`src/rtl/sync_fifo_ctrl.sv`:
```
// sync_fifo_ctrl: single-clock FIFO over inferred RAM with FWFT or standard read mode, programmable flags and occupancy count.
// Optional macro SYNC_FIFO_ERR_FLAGS_EN adds the overflow/underflow pulse outputs.
module sync_fifo_ctrl #(
  parameter int DATA_WIDTH        = 16,
  parameter int FIFO_DEPTH        = 16,
  parameter int READ_MODE         = 1,
  parameter int PROG_FULL_THRESH  = 10,
  parameter int PROG_EMPTY_THRESH = 2,
  localparam int CW = $clog2(FIFO_DEPTH) + 1
) (
  input  logic                  clk,
  input  logic                  rst,
  input  logic [DATA_WIDTH-1:0] din,
  input  logic                  wr_en,
  output logic                  full,
  output logic                  prog_full,
  input  logic                  rd_en,
  output logic [DATA_WIDTH-1:0] dout,
  output logic                  empty,
  output logic                  prog_empty,
  output logic                  data_valid,
  output logic [CW-1:0]         data_count
`ifdef SYNC_FIFO_ERR_FLAGS_EN
  ,
  output logic                  overflow,
  output logic                  underflow
`endif
);

  localparam int AW = CW - 1;

  logic [DATA_WIDTH-1:0] mem_q [FIFO_DEPTH];

  logic [CW-1:0] wrPtr_q, wrPtr_d;
  logic [CW-1:0] rdPtr_q, rdPtr_d;
  logic [CW-1:0] count_q, count_d;
  logic          full_q, full_d;
  logic          empty_q, empty_d;
  logic          progFull_q, progFull_d;
  logic          progEmpty_q, progEmpty_d;
  logic          wrAccept;
  logic          rdAccept;

  // Requests are qualified against the registered flags, so a write while full is dropped even if a read frees a slot that cycle.
  assign wrAccept = wr_en && !full_q;
  assign rdAccept = rd_en && !empty_q;

  always_comb begin
    wrPtr_d = wrPtr_q;
    rdPtr_d = rdPtr_q;
    count_d = count_q;
    if (wrAccept) begin
      wrPtr_d = wrPtr_q + CW'(1);
    end
    if (rdAccept) begin
      rdPtr_d = rdPtr_q + CW'(1);
    end
    case ({wrAccept, rdAccept})
      2'b10:   count_d = count_q + CW'(1);
      2'b01:   count_d = count_q - CW'(1);
      default: count_d = count_q;
    endcase
  end

  // Flags derive from next-state pointers so they land in the same cycle as the pointer move.
  always_comb begin
    full_d      = (wrPtr_d[CW-1] != rdPtr_d[CW-1]) &&
                  (wrPtr_d[AW-1:0] == rdPtr_d[AW-1:0]);
    empty_d     = (wrPtr_d == rdPtr_d);
    progFull_d  = (count_d >= CW'(PROG_FULL_THRESH));
    progEmpty_d = (count_d <= CW'(PROG_EMPTY_THRESH));
  end

  always_ff @(posedge clk) begin
    if (rst) begin
      wrPtr_q     <= '0;
      rdPtr_q     <= '0;
      count_q     <= '0;
      full_q      <= 1'b0;
      empty_q     <= 1'b1;
      progFull_q  <= 1'b0;
      progEmpty_q <= 1'b1;
    end else begin
      wrPtr_q     <= wrPtr_d;
      rdPtr_q     <= rdPtr_d;
      count_q     <= count_d;
      full_q      <= full_d;
      empty_q     <= empty_d;
      progFull_q  <= progFull_d;
      progEmpty_q <= progEmpty_d;
    end
  end

  // Storage is deliberately not reset so it maps onto plain RAM.
  always_ff @(posedge clk) begin
    if (!rst && wrAccept) begin
      mem_q[wrPtr_q[AW-1:0]] <= din;
    end
  end

  generate
    if (READ_MODE != 0) begin : gFwft
      assign dout       = empty_q ? '0 : mem_q[rdPtr_q[AW-1:0]];
      assign data_valid = !empty_q;
    end else begin : gStandard
      logic [DATA_WIDTH-1:0] dout_q;
      logic                  dataValid_q;

      always_ff @(posedge clk) begin
        if (rst) begin
          dout_q      <= '0;
          dataValid_q <= 1'b0;
        end else begin
          dataValid_q <= rdAccept;
          if (rdAccept) begin
            dout_q <= mem_q[rdPtr_q[AW-1:0]];
          end
        end
      end

      assign dout       = dout_q;
      assign data_valid = dataValid_q;
    end
  endgenerate

`ifdef SYNC_FIFO_ERR_FLAGS_EN
  logic overflow_q;
  logic underflow_q;

  always_ff @(posedge clk) begin
    if (rst) begin
      overflow_q  <= 1'b0;
      underflow_q <= 1'b0;
    end else begin
      overflow_q  <= wr_en && full_q;
      underflow_q <= rd_en && empty_q;
    end
  end

  assign overflow  = overflow_q;
  assign underflow = underflow_q;
`endif

  assign full       = full_q;
  assign empty      = empty_q;
  assign prog_full  = progFull_q;
  assign prog_empty = progEmpty_q;
  assign data_count = count_q;

endmodule

```
`config.mk`:
```
export PLATFORM = ihp-sg13g2
export DESIGN_NAME = sync_fifo_ctrl
export DESIGN_NICKNAME = d
export VERILOG_FILES = /design/src/rtl/sync_fifo_ctrl.sv
export SDC_FILE = /design/constraint.sdc
export NUM_CORES = 1
export LEC_CHECK = 0
export BUFFER_PORTS_ARGS = -buffer_cell sg13g2_buf_4
export CORE_MARGIN = 20
export CORE_UTILIZATION = 55
export DETAILED_ROUTE_END_ITERATION = 6
export GPL_ROUTABILITY_DRIVEN = 0
export PLACE_DENSITY = 0.86
export SYNTH_ARGS = -nofsm -noshare
export SYNTH_HDL_FRONTEND = slang
export SYNTH_SLANG_ARGS = --single-unit
```
`constraint.sdc`:
```
create_clock -name clk -period 1.3 [get_ports clk]
set_clock_uncertainty 0.05 [all_clocks]
set_input_delay 0.26 -clock clk [delete_from_list [all_inputs] [get_ports clk]]
set_output_delay 0.26 -clock clk [all_outputs]
set_load 0.005 [all_outputs]
```
# ---- Yosys cells after proc, flatten, opt, wreduce, memory -nomap -nowiden
# Memory sizes are Yosys's and may differ from the RTL's. A register that Yosys moved wholly into a read port is not among the register bits.
# Index checks and enable logic that the tools add are counted.
dict set report word_totals {
  register_bits 19
  latchBits 0
  ram_bits 256
  romBits 0
  out_inout_bits 26
  n_memories 1
}
dict set report classes {
  n_addsub 4
  multipliers 0
  div_mod_pow 0
  order_cmp 2
  n_eq_ne 5
  shift 0
  n_mux 7
  bitwise 0
  reduce_logical 7
}
# memory depth word_bits rd rd_ports_with_merged_regs write_ports line_no
set mem_list {}
lappend mem_list {mem_q 16 16 1 1 1 32} ;# logic [DATA_WIDTH-1:0] mem_q [FIFO_DEPTH];
# operator count
set op_table {}
lappend op_table {{two-way mux 16 bit} 1}
lappend op_table {{adder 5 x 1 -> 5 bit (second input constant)} 3}
lappend op_table {{two-way mux 5 bit} 2}
lappend op_table {{one-hot mux 5 bit (2 select lines)} 1}
lappend op_table {{equality test 5 bit} 1}
lappend op_table {{greater-or-equal comparator 5 x 4 -> 1 bit (second input constant)} 1}
lappend op_table {{<= comparator 5 x 2 -> 1 bit (second input constant)} 1}
lappend op_table {{subtractor 5 x 1 -> 5 bit (second input constant)} 1}
lappend op_table {{equality test 4 bit} 1}
lappend op_table {{logical AND 1 bit} 4}
lappend op_table {{two-way mux 4 bit} 1}
lappend op_table {{logical NOT 1 bit} 3}
lappend op_table {{equality test 2 x 1 -> 1 bit (second input constant)} 1}
lappend op_table {{equality test 2 bit (second input constant)} 1}
lappend op_table {{two-way mux 1 bit} 2}
lappend op_table {{!= test 1 bit} 1}

# ---- Longest topological paths before layout
# Gate-level depths: netlist of the first run.
dict set report depth {
  ltp_word 5
  depth_mapped 8
  ltp_nobuf 6
}

# ---- Worst setup path before layout of the first run
# OpenSTA, ideal clock, no wires.
dict set report synth_timing {
  kind {reg-to-output}
  startpoint {register, netlist name rdPtr_q[2]}
  endpoint {output port dout[0]}
  t_arrival_ns 1.073
  t_required_ns 0.990
  setup_slack_ns -0.083
  path_stages_with_launch 7
  cell_sequence {dfrbpq_1 -> buf_4 -> buf_4 -> buf_4 -> mux4_1 -> mux4_1 -> and2_1}
}
# item line_no
set synth_lines {}
lappend synth_lines {{end: declaration} 18} ;# output logic [DATA_WIDTH-1:0] dout,

==> results of run 1 <==
==> cell usage in the layout (no fill, tap or decap), types with 4 or more instances in the layout <==
master,synthesis,layout
buf_2,17,34
xnor2_1,10,10
xor2_1,9,9
nor4_2,3,4
nand3_1,7,7
nand2_2,0,5
mux2_1,258,258
nand2_1,12,7
and2_1,20,17
buf_1,41,62
buf_8,12,42
dfrbpq_1,275,269
buf_4,27,73
nor2b_2,1,6
dfrbpq_2,0,6
buf_16,3,64
a22oi_1,5,5
mux4_1,80,80
tiehi,1,275
o21ai_1,5,5
nor2b_1,9,4
nand4_1,4,4
nor2_1,25,24
==> power by group <==
part           switching, mW  total, mW  internal (mW)
clock network           2.67       7.75           5.07
logic                  0.778       1.99           1.21
registers              0.296       12.7           12.4
total                   3.75       22.4           18.7
==> cell type report <==
class,instances,area [um2]
Tie cell,275,2000
Multi-Input combinational cell,468,9110
Clock buffer,50,2070
Inverter,5,30.8
Timing Repair Buffer,225,3640
Sequential cell,275,13500
Fill cell,1541,12100
==> metal layers <==
layer,share of wire,routed length (um),up-vias,GRT usage
Metal1,-,-,4022,-
Metal4,0.036,1740,0,0.00177
Metal5,0,0,-,0
Metal3,0.39,18800,241,0.143
Metal2,0.57,27400,4033,0.255
==> cells by family after synthesis <==
group,share of synthesized area
XOR/XNOR,0.0116
AO/OA/AOI/OAI,0.00875
buffers and inverters,0.0542
AND/OR/NAND/NOR,0.0351
flip-flops,0.566
multiplexers,0.324
other,0.000305
==> sequential cells by signal (all words and copies together), names as in the netlist <==
| register | count |
|---|---|
| prog_empty | 1 |
| prog_full | 1 |
| mem_q | 256 |
| rdPtr_q | 5 |
| data_count | 5 |
| full | 1 |
| wrPtr_q | 5 |
| empty | 1 |
==> worst max-delay path, delay by kind of cell, from the launching register on <==
family                 cells  cell delay (ns)
buffers and inverters      4             0.35
DFF                        1             0.20
and+or+nand+nor            1             0.10
muxes                      2             0.45
==> timing repair <==
action | in CTS | in global routing
endpoints found under the setup margin | 107 | 251
gates cloned | 0 | 0
setup buffers | 6 | 6
gates resized for setup | 27 | 46
pin swaps | 9 | 11
==> worst paths after layout <==
| path | startpoint | endpoint | slack (ns) | depth (start not counted) |
|---|---|---|---|---|
| worst max-delay path | rdPtr_q[2] | dout[11] | -0.43 | 7 |
| worst min-delay path | din[9] | mem_q[14][9] | 0.10 | 2 |
| worst max register to register | full | mem_q[14][13] | -0.04 | 8 |
| worst min register to register | mem_q[1][8] | mem_q[1][8] | 0.27 | 1 |
==> per-stage QoR <==
stage	std cells	setup TNS, ns	hold WS (ns)	worst slack, ns	total power [mW]
2_1_floorplan	1123	-0.123	0.248	-0.00787	14.0
6_report	1298	-6.38	0.105	-0.431	22.4
3_5_place_dp	1236	-17.39	0.259	-0.192	14.6
4_1_cts	1292	-6.25	0.0832	-0.409	22.2
3_3_place_gp	1236	-12.91	0.258	-0.166	14.5
5_1_grt	1298	-9.39	0.0852	-0.525	22.9
==> run_results.csv, run 1 <==
group,metric,value,unit
layout,final_area,30300,um2
drt,vias,8296,
synthesis,ys_warn_count,1,
timing,fin_ws,-0.431,ns
timing,rsz0062_at_grt,"yes",
drt,antenna_left,0,
layout,layout-drive-gt1-share,0.187,
global_route,grt_pass1_wl,68300,um
synthesis,yosysTopAreaCell,"dfrbpq_1",
timing,hold_viol_final,0,
layout,antenna-diode-count,0,
timing,worstMarginPinSlew,0.226,ns
run,max_cap_violations,0,
clock_network,clock_latency,0.32,ns
place,dp_hpwl,29800,um
clock_network,clock_tree.buffer_depth,3,
place,postPlaceCellArea,27600,um2
drt,drt_iter0_markers,546,
synthesis,synthCells,849,
synthesis,synth_commonest_cells,"dfrbpq_1, mux2_1, mux4_1",
power,p_per_area,739,nW/um2
floorplanning,tap_cells,0,
clock_network,clockRootBuffer,"buf_8",
floorplanning,ioPinCount,46,
layout,final_util,0.715,
floorplanning,die_area,61600,um2
drt,wl_per_cell,36.9,um
synthesis,ys_seq_elements,275,
floorplanning,die_w,248,um
setup_path,crit_required,0.99,ns
status,violations,"setup timing",
timing,drv_slew,0,
clock_network,cts_hold_buf,0,
drt,dr.pass1.iters,5,
drt,wirelength,47900,um
drt,route.detailed.drc,0,
floorplanning,initial_core_util,0.561,
global_route,grt_max_degree,9,
clock_network,cts.sinks,275,
hold_path,hold_class,"in2reg",
timing,finalCriticalPeriod,1.73,ns
synthesis,yosysSeqAreaShare,0.566,
setup_path,crit_chain,"buf_2 > buf_8 > buf_16 > mux4_1 > mux4_1 > and2_1 > buf_4",
setup_path,crit_fanout,7,
timing,report.final.setup_viol,25,
power,ir_drop,0.0143,V
synthesis,synth_area,23800,um2
global_route,grt.overflow.total,0,
synthesis,synth.area.top_cells,"dfrbpq_1, mux2_1, mux4_1",
clock_network,clkTransAtPathRegs,0.03,ns
floorplanning,die_h,248,um
setup_path,endpoint_kind,"output port",
synthesis,syn_avg_cell_area,28.1,um2
synthesis,yosysTopAreaCellShare,0.566,
clock_network,cts_tree,"done",
synthesis,yosysMostFrequentCell,"dfrbpq_1",
global_route,grt_pass1_vias,8666,
timing,slew_headroom,0.910,
setup_path,worst_setup_path_start_kind,"register",
layout,fin_nets,1314,
layout,synthToLayoutAreaGrowth,27.3,%
timing,max_freq,578,MHz
status,status,"complete, but fails checks",
global_route,grt_usage,0.0968,
place,io_buffer_count,45,
synthesis,synth_cell_types,31,
setup_path,worst-endpoint-arrival,1.42,ns
setup_path,slowest_stage,"mux4_1",
clock_network,htree_num_levels,3,
drt,viasPerCell,6.39,
synthesis,synthFlopType,"dfrbpq_1",
floorplanning,placement_rows,54,
floorplanning,design.core.area,42400,um2
setup_path,path_class,"reg2out",
setup_path,cp_common_cell,"mux4_1",
timing,finalCritPeriodShare,1.33,
timing,drv_fanout,0,
setup_path,critical-path-max-stage-delay,0.24,ns
power,leakage,1050,nW
global_route,antenna_found_initial,0,
clock_network,cts_buffers,44,
Note: power is estimated with default switching activity, not from simulation.
==> run 2: changes to the inputs <==
--- a/config.mk
+++ b/config.mk
@@ -11,6 +11,7 @@
 export DETAILED_ROUTE_END_ITERATION = 6
 export GPL_ROUTABILITY_DRIVEN = 0
 export PLACE_DENSITY = 0.86
+export SKIP_LAST_GASP = 1
 export SYNTH_ARGS = -nofsm -noshare
 export SYNTH_HDL_FRONTEND = slang
 export SYNTH_SLANG_ARGS = --single-unit
==> run 2 against run 1 <==
Against the previous run:
- sequential share of layout area up 0.11 points
- the run still ends with setup timing unresolved
- combinational power down 2%
- fmax up 1.0%
- largest power group unchanged
- largest cell class unchanged
==> run_results.csv, run 2 (synthesis results as in run 1) <==
group,metric,value,unit
drt,vias,8100,
hold_path,hp-start,"din[9]",
place,dp_hpwl,29800,um
hold_path,min_to,"mem_q[10][9]",
drt,drt_iter0_markers,414,
global_route,antenna_found_initial,0,
timing,slew_headroom,0.906,
global_route,grt_pass1_vias,8666,
layout,antenna-diode-count,0,
power,sequentialPowerShare,0.569,
timing,hold_viol_final,0,
power,p_per_area,737,nW/um2
setup_path,timing.rr.end,"mem_q[14][13]",
setup_path,path_class,"reg2out",
timing,max_freq,584,MHz
global_route,grt.overflow.total,0,
layout,synthToLayoutAreaGrowth,27.0,%
place,io_buffer_count,45,
floorplanning,design.core.area,42400,um2
timing,finalCriticalPeriod,1.71,ns
drt,route.detailed.drc,0,
setup_path,r2r_start,"wrPtr_q[0]",
hold_path,min_path_cells,2,
power,ir_drop,0.0115,V
drt,wirelength,46000,um
floorplanning,initial_core_util,0.561,
clock_network,clock_tree.buffer_depth,3,
floorplanning,placement_rows,54,
hold_path,hold_class,"in2reg",
clock_network,cts_tree,"done",
power,clockPowerShare,0.344,
setup_path,reg2reg_depth,8,
setup_path,cp_num_buf_inv,3,
setup_path,cp_common_cell,"mux4_1",
floorplanning,die_area,61600,um2
layout,final_util,0.713,
setup_path,critical-path-max-stage-delay,0.26,ns
clock_network,clockRootBuffer,"buf_8",
drt,antenna_left,0,
power,p_switching,3.63,mW
global_route,grt_pass1_wl,68300,um
timing,report.final.setup_viol,17,
power,comb_power_share,0.087,
floorplanning,ioPinCount,46,
timing,holdWs,0.109,ns
setup_path,slowest_stage,"mux4_1",
status,status,"complete, but fails checks",
setup_path,crit_fanout,8,
clock_network,clock_latency,0.32,ns
global_route,grt_max_degree,9,
drt,viasPerCell,6.24,
layout,fin_nets,1314,
timing,fin_ws,-0.414,ns
clock_network,cts_buffers,44,
power,leakage,1050,nW
timing,rsz0062_at_grt,"yes",
global_route,grt_usage,0.0968,
layout,final_cell_mix,"tiehi, dfrbpq_1, mux2_1",
floorplanning,die_h,248,um
layout,largest_reg_flops,256,
layout,n_fill_cell,1564,
setup_path,crit_chain,"buf_8 > buf_16 > mux4_1 > mux4_1 > and2_1 > buf_4",
clock_network,cts.sinks,275,
floorplanning,tap_cells,0,
timing,drv_slew,0,
setup_path,crit_required,0.99,ns
setup_path,worst-endpoint-arrival,1.40,ns
setup_path,rrSetupSlack,0,ns
setup_path,worst_setup_path_start_kind,"register",
setup_path,crit_family,"multiplexers",
timing,drv_fanout,0,
clock_network,clkTransAtPathRegs,0.03,ns
run,max_cap_violations,0,
setup_path,endpoint_kind,"output port",
layout,final_common_cell,"tiehi",
timing,worstMarginPinSlew,0.235,ns
drt,dr.pass1.iters,4,
drt,wl_per_cell,35.5,um
status,violations,"setup timing",
power,netSwitchingFraction,0.163,
timing,finalCritPeriodShare,1.32,
floorplanning,die_w,248,um
clock_network,htree_num_levels,3,
power,p_int,18.7,mW
layout,layout-drive-gt1-share,0.186,
==> run 2: through the flow <==
stage / total power, mW / setup WS [ns] / TNS [ns] / cell area, um2 / instances
global route: 22.8 / -0.508 / -9.86 / 30300 / 1298
detailed placement: 14.6 / -0.192 / -17.39 / 27600 / 1236
CTS: 22.2 / -0.409 / -6.25 / 29900 / 1292
floorplan: 14.0 / -0.00787 / -0.123 / 25800 / 1123
finish: 22.3 / -0.414 / -6.00 / 30300 / 1298
global placement: 14.5 / -0.166 / -12.91 / 27600 / 1236
==> run 2: timing repair <==
| action | 4_1_cts | 5_1_grt |
|---|---|---|
| setup buffers | 6 | 6 |
| endpoints found under the setup margin | 107 | 251 |
| hold buffers | 0 | 0 |
| resized for setup | 27 | 39 |
| pin swaps | 9 | 10 |
==> run 2: power by group through the flow <==
stage	Clock, mW	Combinational (mW)	Sequential, mW
5_1_grt	7.98	2.10	12.7
4_1_cts	7.65	1.89	12.7
3_3_place_gp	0	1.81	12.7
3_5_place_dp	0	1.85	12.7
2_1_floorplan	0	1.40	12.6
6_report	7.67	1.95	12.7
==> run 2: how the worst max path moves through the flow <==
stage / start / to / cells past startpoint
floorplan: rdPtr_q[2] / dout[0] / 5
global placement: wr_en / mem_q[15][5] / 8
detailed placement: wr_en / mem_q[15][6] / 8
CTS: rdPtr_q[2] / dout[7] / 6
global route: rdPtr_q[2] / dout[1] / 6
finish: rdPtr_q[2] / dout[1] / 6
==> run 2: layout make-up <==
class                           count  area, um2  share of cell area
Sequential cell                   275      13500               0.446
Inverter                            5       30.8             0.00102
Multi-Input combinational cell    468       9110               0.301
Clock buffer                       50       2070              0.0685
Timing Repair Buffer              225       3570               0.118
Tie cell                          275       2000              0.0660
==> run 2: routing by layer <==
metal | vias up | GRT usage | wire length (um)
Metal1 | 4018 | - | -
Metal2 | 3876 | 0.255 | 26100
Metal3 | 206 | 0.143 | 18400
Metal4 | 0 | 0.00177 | 1570
Metal5 | - | 0 | 0
==> run 3: changes to the inputs <==
--- a/config.mk
+++ b/config.mk
@@ -5,10 +5,11 @@
 export SDC_FILE = /design/constraint.sdc
 export NUM_CORES = 1
 export LEC_CHECK = 0
-export BUFFER_PORTS_ARGS = -buffer_cell sg13g2_buf_4
+export ABC_AREA = 1
 export CORE_MARGIN = 20
-export CORE_UTILIZATION = 55
+export CORE_UTILIZATION = 56
 export DETAILED_ROUTE_END_ITERATION = 6
+export DONT_BUFFER_PORTS = 1
 export GPL_ROUTABILITY_DRIVEN = 0
 export PLACE_DENSITY = 0.86
 export SKIP_LAST_GASP = 1
==> run 3 against run 2 <==
Against the previous run:
- the flow still finishes with violations (setup timing)
- sequential share of layout area shrank 3.1 points
- first-iteration DRC count grew to 4.9 times the previous value
- worst setup slack got worse by 0.12 ns
- wire length is 64% higher
- sequential power hardly changed
- critical path depth rose by 4
- clock power grew 2.7%
- register-to-register slack worse by 0.17 ns
- synthesized area rose by 3.5%
- cell area increased by 7.6%
- largest cell class unchanged
==> run_results.csv, run 3 <==
group,metric,value,unit
clock_network,cts_tree,"done",
drt,route.detailed.drc,0,
layout,layout-drive-gt1-share,0.159,
power,clockPowerShare,0.342,
global_route,grt.overflow.total,0,
clock_network,clockRootBuffer,"buf_8",
timing,slew_headroom,0.902,
status,status,"complete, but fails checks",
place,dp_hpwl,38600,um
synthesis,synth_commonest_cells,"o21ai_1, nand2_1, dfrbpq_1",
drt,metal2_length,33200,um
synthesis,ys_warn_count,1,
setup_path,critical-path-max-stage-delay,0.22,ns
global_route,grt_usage,0.135,
layout,final_cell_mix,"o21ai_1, tiehi, dfrbpq_1",
synthesis,yosysSeqAreaShare,0.546,
floorplanning,die_w,250,um
drt,wl_metal4,14600,um
floorplanning,ioPinCount,46,
clock_network,clock_latency,0.32,ns
drt,vias,14800,
global_route,grt_pass1_vias,13000,
drt,wirelength,75700,um
timing,drv_fanout,0,
hold_path,hold_class,"in2reg",
floorplanning,tap_cells,0,
floorplanning,placement_rows,54,
layout,fin_nets,2080,
global_route,grt_pass1_wl,97300,um
floorplanning,initial_core_util,0.577,
synthesis,yosysMostFrequentCell,"o21ai_1",
clock_network,clock_tree.buffer_depth,3,
drt,dr.pass1.iters,5,
power,ir_drop,0.0228,V
place,io_buffer_count,0,
timing,holdWs,0.0220,ns
setup_path,worst_setup_path_start_kind,"register",
power,comb_power_share,0.105,
timing,hold_viol_final,0,
timing,max_freq,544,MHz
global_route,antenna_found_initial,0,
layout,antenna-diode-count,0,
layout,final_common_cell,"o21ai_1",
floorplanning,design.core.area,42700,um2
drt,wl_metal3,27400,um
floorplanning,die_h,250,um
clock_network,clkTransAtPathRegs,0.03,ns
layout,final_util,0.762,
drt,viasPerCell,7.18,
global_route,grt_max_degree,13,
synthesis,synth_area,24700,um2
power,leakage,973,nW
setup_path,worst-endpoint-arrival,1.53,ns
synthesis,yosysTopAreaCellShare,0.546,
clock_network,cts.sinks,275,
timing,report.final.setup_viol,72,
power,p_int,18.4,mW
synthesis,ys_seq_elements,275,
power,netSwitchingFraction,0.200,
timing,drv_slew,0,
power,sequentialPowerShare,0.554,
drt,wl_per_cell,36.7,um
setup_path,crit_fanout,8,
synthesis,synthFlopType,"dfrbpq_1",
synthesis,synthCells,1571,
setup_path,crit_chain,"inv_4 > buf_16 > buf_16 > buf_16 > buf_8 > nand2b_1 > nand3_1 > nand3_1 > nand3_1 > a21oi_2",
run,max_cap_violations,0,
timing,fin_ws,-0.537,ns
timing,worstMarginPinSlew,0.246,ns
timing,finalCriticalPeriod,1.84,ns
clock_network,htree_num_levels,3,
floorplanning,die_area,62400,um2
setup_path,slowest_stage,"dfrbpq_2",
synthesis,synth_cell_types,29,
clock_network,cts_buffers,44,
timing,rsz0062_at_grt,"yes",
setup_path,crit_required,0.99,ns
timing,finalCritPeriodShare,1.41,
power,p_switching,4.62,mW
power,p_per_area,708,nW/um2
layout,synthToLayoutAreaGrowth,32.0,%
drt,drt_iter0_markers,2048,
drt,antenna_left,0,
status,violations,"setup timing",
synthesis,yosysTopAreaCell,"dfrbpq_1",
layout,largest_reg_flops,256,
synthesis,syn_avg_cell_area,15.7,um2
place,pre_cts_ws,-0.121,ns
timing,fin_tns_setup,-9.68,ns
setup_path,endpoint_kind,"output port",
synthesis,synth.area.top_cells,"dfrbpq_1, o21ai_1, nand2_1",
setup_path,path_class,"reg2out",
==> run 3: cell types whose count changed after synthesis, sizes merged, moves of 6 or more <==
cell    previous run  this run
a21oi              3        48
and2              20         2
buf              100       134
inv                5        64
mux2             258         0
mux4              80         0
nand2             12       294
nand2b             2       210
nand3              7       209
nor2b             10         2
nor4               6         0
o21ai              5       282
==> run 3: cells by family (layout without fill, tap and decap cells) <==
family	count (synthesis)	count (layout)	synth area share
buf+inv	198	417	0.0639
flops	275	275	0.546
compound gates	333	333	0.124
xor+xnor	16	16	0.00942
other cells	1	275	0.000294
simple gates	748	748	0.257
==> run 3: path summary, 6_finish.rpt <==
kind / depth (start not counted) / start / to / slack, ns
setup / recovery: 10 / rdPtr_q[2] / dout[11] / -0.54
hold / removal: 1 / rst / rdPtr_q[2] / 0.02
setup reg to reg: 11 / rdPtr_q[0] / full / -0.17
hold reg to reg: 2 / mem_q[10][12] / mem_q[10][12] / 0.24
==> run 3: worst max-delay path, delay by kind of cell (launching register included) <==
family | cells | cell delay [ns]
simple gates | 4 | 0.43
buf+inv | 5 | 0.37
flops | 1 | 0.22
compound gates | 1 | 0.17
==> run 3: stage by stage <==
step | cells | cell area, um2 | total power, mW
final | 2064 | 32600 | 23.1
after global routing | 2064 | 32600 | 23.5
after CTS | 2044 | 31500 | 22.3
after detailed placement | 1963 | 28400 | 14.6
after global placement | 1961 | 28400 | 14.5
after floorplan | 1845 | 26600 | 14.0
==> run 3: repair_timing <==
| item | CTS | global route |
|---|---|---|
| hold buffers | 2 | 0 |
| pin swaps | 55 | 60 |
| resized for setup | 97 | 126 |
| hold endpoints to repair | 12 | 0 |
| setup buffers | 29 | 25 |
| endpoints found under the setup margin | 94 | 245 |
==> run 3: power groups by stage <==
| stage | Sequential [mW] | Combinational [mW] | Clock, mW |
|---|---|---|---|
| 3_3_place_gp | 12.7 | 1.78 | 0 |
| 6_report | 12.8 | 2.42 | 7.88 |
| 5_1_grt | 12.8 | 2.59 | 8.12 |
| 4_1_cts | 12.7 | 2.00 | 7.62 |
| 2_1_floorplan | 12.7 | 1.34 | 0 |
| 3_5_place_dp | 12.8 | 1.85 | 0 |
==> run 3: layer usage <==
layer | share of wire | global-route usage
Metal5 | 0.0063 | 0
Metal4 | 0.19 | 0.0300
Metal3 | 0.36 | 0.180
Metal2 | 0.44 | 0.353
==> run 3: cell type report <==
cell class / count / area [um2]
sequential: 275 / 13500
fill: 1382 / 10200
multi-input combinational: 1097 / 9810
timing repair buffer: 303 / 4810
clock buffer: 50 / 2070
tie: 275 / 2000
inverter: 64 / 385
